`config.mk`:
```
export PLATFORM = ihp-sg13g2
export DESIGN_NAME = cam_match_reader
export DESIGN_NICKNAME = d
export VERILOG_FILES = /design/src/rtl/cam_match_reader.sv
export SDC_FILE = /design/constraint.sdc
export NUM_CORES = 1
export LEC_CHECK = 0
export BUFFER_PORTS_ARGS = -buffer_cell sg13g2_buf_4
export CORE_MARGIN = 35
export CORE_UTILIZATION = 45
export CTS_CLUSTER_SIZE = 5
export DETAILED_ROUTE_END_ITERATION = 12
export PLACE_DENSITY = 0.66
export SYNTH_ARGS = -nofsm -noshare
export SYNTH_HDL_FRONTEND = slang
export SYNTH_SLANG_ARGS = --single-unit
```
`constraint.sdc`:
```
create_clock -name clk -period 2.05 [get_ports clk]
set_input_delay 0.615 -clock clk [delete_from_list [all_inputs] [get_ports clk]]
set_output_delay 0.615 -clock clk [all_outputs]
set_load 0.005 [all_outputs]
```
`src/rtl/cam_match_reader.sv`:
```
// cam_match_reader: search-side front end for an 8-entry combinational CAM.
// It registers a search key onto the CAM, captures the match lines once, and
// then returns each matching address, lowest index first, one per rsp handshake.
//
// Handshake contract (both sides):
//   * A transfer happens on a rising clk edge where valid & ready are both high.
//   * valid never depends on ready.
//   * The payload is held stable while valid is high and ready is low.
//   * req_ready depends only on state and rst_n, never on rsp_ready.
module cam_match_reader #(
    parameter int ENTRIES = 8,
    parameter int KEY_W   = 8,
    parameter int ADDR_W  = 3,
    parameter int CNT_W   = 4
) (
    input  logic               clk,
    input  logic               rst_n,
    input  logic               req_valid,
    output logic               req_ready,
    input  logic [KEY_W-1:0]   req_key,
    output logic [KEY_W-1:0]   cam_key,
    input  logic [ENTRIES-1:0] srch,
    output logic               rsp_valid,
    input  logic               rsp_ready,
    output logic [ADDR_W-1:0]  rsp_addr,
    output logic               rsp_hit,
    output logic               rsp_last,
    output logic [CNT_W-1:0]   match_count,
    output logic               busy
);

    typedef enum logic [1:0] {
        IDLE   = 2'd0,
        SAMPLE = 2'd1,
        EMIT   = 2'd2
    } state_t;

    state_t             state_q, state_d;
    logic [KEY_W-1:0]   cam_key_q, cam_key_d;
    logic [ENTRIES-1:0] pending_q, pending_d;
    logic [CNT_W-1:0]   match_count_q, match_count_d;

    logic [CNT_W-1:0]   srch_pop;
    logic [ADDR_W-1:0]  low_idx;
    logic [ENTRIES-1:0] low_onehot;
    logic               multi_pending;

    // Number of match lines asserted this cycle; only used when capturing.
    always_comb begin
        srch_pop = '0;
        for (int i = 0; i < ENTRIES; i++) begin
            srch_pop = srch_pop + CNT_W'(srch[i]);
        end
    end

    // Lowest pending index, its one-hot mask, and whether more than one remains.
    // All derived from registered state so srch has no path to the rsp outputs.
    always_comb begin
        low_idx = '0;
        for (int i = ENTRIES - 1; i >= 0; i--) begin
            if (pending_q[i]) begin
                low_idx = ADDR_W'(i);
            end
        end
        low_onehot    = pending_q & (~pending_q + ENTRIES'(1));
        multi_pending = |(pending_q & (pending_q - ENTRIES'(1)));
    end

    // Next-state and register updates for the IDLE -> SAMPLE -> EMIT sequence.
    always_comb begin
        state_d       = state_q;
        cam_key_d     = cam_key_q;
        pending_d     = pending_q;
        match_count_d = match_count_q;
        unique case (state_q)
            IDLE: begin
                if (req_valid) begin
                    cam_key_d = req_key;
                    state_d   = SAMPLE;
                end
            end
            SAMPLE: begin
                // CAM is combinational: srch already reflects cam_key_q here.
                pending_d     = srch;
                match_count_d = srch_pop;
                state_d       = EMIT;
            end
            EMIT: begin
                if (rsp_ready) begin
                    pending_d = pending_q & ~low_onehot;
                    if (!multi_pending) begin
                        state_d = IDLE;
                    end
                end
            end
            default: begin
                state_d = IDLE;
            end
        endcase
    end

    // State register; synchronous reset aborts any search in flight.
    always_ff @(posedge clk) begin
        if (!rst_n) begin
            state_q       <= IDLE;
            cam_key_q     <= '0;
            pending_q     <= '0;
            match_count_q <= '0;
        end else begin
            state_q       <= state_d;
            cam_key_q     <= cam_key_d;
            pending_q     <= pending_d;
            match_count_q <= match_count_d;
        end
    end

    // Output decode; an empty capture yields one no-hit, last response at addr 0.
    always_comb begin
        req_ready   = rst_n && (state_q == IDLE);
        busy        = (state_q != IDLE);
        rsp_valid   = (state_q == EMIT);
        rsp_addr    = low_idx;
        rsp_hit     = |pending_q;
        rsp_last    = !multi_pending;
        cam_key     = cam_key_q;
        match_count = match_count_q;
    end

endmodule
```
==> metrics <==
Tot Pwr=1040 uW; crit path max-delay cell type=or4_1; WHS Path Cells=2; routed length on Metal3=2950 um; Hold Path End=cam_key[6]$_SDFFE_PN0P_; Placed Area=3370 um2; die width=146 um; Netlist cell types=27; final hold vios=0; Max Buffers Root-to-Sink=2; Synth Flop Type=dfrbpq_1; GRT Total Usage=4.13%; Worst slew margin=between 80% and 90%; Post-DP HPWL=about 5400 um; synth warn=1; pin count of the biggest net entering global routing=9; via count=1526; die area=21400 um2; Die H=146 um; largest area contributor in the netlist=dfrbpq_1; maximum vdd ir drop=1.21 mV; Clock Sinks=22; Vias/cell=slightly below 6; WL per Instance=24.8 um; Cell Area, Synth=2630 um2; worst hold path class=register to register; Worst-Margin Slew=around 0.26 ns; Pre-Repair DR Iteration Count=4; final max-slew violation count=0; Final Critical Period=1.93 ns; crit path kind=register to output port; fin area=between 3000 and 4000 um2; CP max FO=7; CP most frequent cell=a21oi_1; Pwr Density=301 nW/um2; GRT overflow=0; TritonCTS clock tree=done; cts hold-fix bufs=0; IO Pins=40; setup slack, reg-to-reg=0.79 ns; Core Rows=19; top post-synthesis cells by area=dfrbpq_1, a21oi_1, o21ai_1; count leader, synth=a21oi_1; fin util=63.1%; Synth top cells by count=a21oi_1, nand2_1, dfrbpq_1, o21ai_1, nor2_1; Worst Setup End Kind=output port; max-fanout violation count=0; CP Data Required Time=about 1.4 ns; CP cell instances=or4_1, nor2_1, o21ai_1, a21oi_1, a21oi_1, a21oi_1, buf_4; wl on Metal2=3380 um; Max Clock Skew=between 0.005 and 0.006 ns; Mean Syn Cell Area=13.8 um2; Detail Route Antenna Nets=0; RR Startpoint=pending_q[0]$_SDFFE_PN0P_; CP Data Arrival Time=1.32 ns; reg2reg end=pending_q[7]$_SDFFE_PN0P_; sequential share of the synthesized area=41.0%; area grow syn2layout=31.6%; fin nets=282; IO Port Bufs=39; final worst-path cycle share=94.2%; DRT iter0 DRCs=approximately 130; H-tree depth=2; kind of launch point of the worst setup path=register; gpl congestion=0.528; vias in the first global route=1541; Lkg Pwr=roughly 0.15 uW; routed wire length=between 6000 and 7000 um; worst-skew pair later-pin latency=0.19 ns; status=complete, no violations; TAP cells=0; area share of the largest cell type after synthesis=41.0%; Setup TNS Final=0 ns; fraction of layout cells with a size suffix above 1=17.2%; CTS Buf Count=5; Max Freq=0.518 GHz; Metal4 wire length=158 um; critical path's largest stage delay=approximately 0.27 ns; postcts setup bufs=0; final setup fails=0; Worst R2R Path Depth=7; CORE AREA=5480 um2; maxcap violations=0; Resize count post-CTS=0; first-pass GRT wire length=10000 um; Worst-path clk slew=0.04 ns; initial antenna violation count=0; Yosys reg bits=22; Hold Worst Slack=0.303 ns; Initial Util=47.9%; Antenna diodes=0; hold_sp=cam_key[6]$_SDFFE_PN0P_; Synth Instances=between 150 and 200; RSZ-0062 raised after global routing=no; DRC viols=0; Root Buffer=buf_4
-- worst max path at each step --
stage	start	end	slack, ns	depth (start not counted)
final	pending_q[0]$_SDFFE_PN0P_	rsp_last	0.12	7
after global routing	pending_q[1]$_SDFFE_PN0P_	rsp_last	0.0007	7
after CTS	pending_q[1]$_SDFFE_PN0P_	rsp_last	0.12	7
after floorplan	rst_n	req_ready	0.34	4
after detailed placement	srch[6]	match_count[2]$_SDFFE_PN0P_	0.18	9
after global placement	srch[6]	match_count[2]$_SDFFE_PN0P_	0.24	9
-- critical path: cells and delay by family (launching register included) --
family / cells / cell delay, ns
buf+inv: 1 / 0.13
flops: 1 / 0.25
compound gates: 4 / 0.34
simple gates: 2 / 0.40
-- state kept, by name, indices dropped and copies added, names as in the netlist --
| name | flops |
|---|---|
| pending_q | 8 |
| match_count | 4 |
| cam_key | 8 |
| state_q | 2 |
-- routing by layer --
layer	part of all wire [%]	GRT usage, %	vias up
Metal1	-	-	799
Metal2	52	10.2	682
Metal3	45	6.70	45
Metal4	2.4	0	0
Metal5	0	0	-
-- cells in the final DEF, fill, tap and decap left out, types with 3 or more instances in the layout --
master / Yosys / final
xnor2_1: 6 / 6
a21oi_1: 25 / 25
nand3_1: 14 / 14
or2_1: 3 / 3
nand4_1: 4 / 4
nand2b_1: 6 / 6
buf_1: 8 / 12
tiehi: 1 / 22
nand3b_1: 4 / 4
dfrbpq_1: 22 / 22
nand2_1: 23 / 23
o21ai_1: 21 / 21
buf_4: 0 / 44
or4_1: 3 / 3
inv_1: 11 / 13
and3_1: 3 / 3
nor2b_1: 3 / 3
nor2_1: 19 / 19
-- cells by family after synthesis --
kind of cell	share of synthesized area (%)
XOR/XNOR	3.87
other	0.276
buffers and inverters	4.49
AO/OA/AOI/OAI	17.4
multiplexers	2.14
AND/OR/NAND/NOR	30.8
flip-flops	41.0
-- stage by stage --
step	instances	setup slack, ns
global placement	255	0.239
CTS	262	0.116
detailed placement	255	0.182
global route	262	0.000730
finish	262	0.120
floorplan	212	0.342
-- power breakdown --
part | total [uW] | internal [uW] | switching [uW]
combinational | 218 | 110 | 109
sequential | 630 | 613 | 17.1
clock | 192 | 92.9 | 99.3
total | 1040 | 815 | 225
-- layout make-up --
type | count | area (um2)
multi-input cells | 149 | 1420
tie cells | 22 | 160
repair buffers | 51 | 653
clock inverters | 2 | 10.9
fillers | 294 | 2020
clock buffers | 5 | 72.6
inverters | 11 | 59.9
flip-flops and latches | 22 | 1080
(Power assumes the default switching activity.)
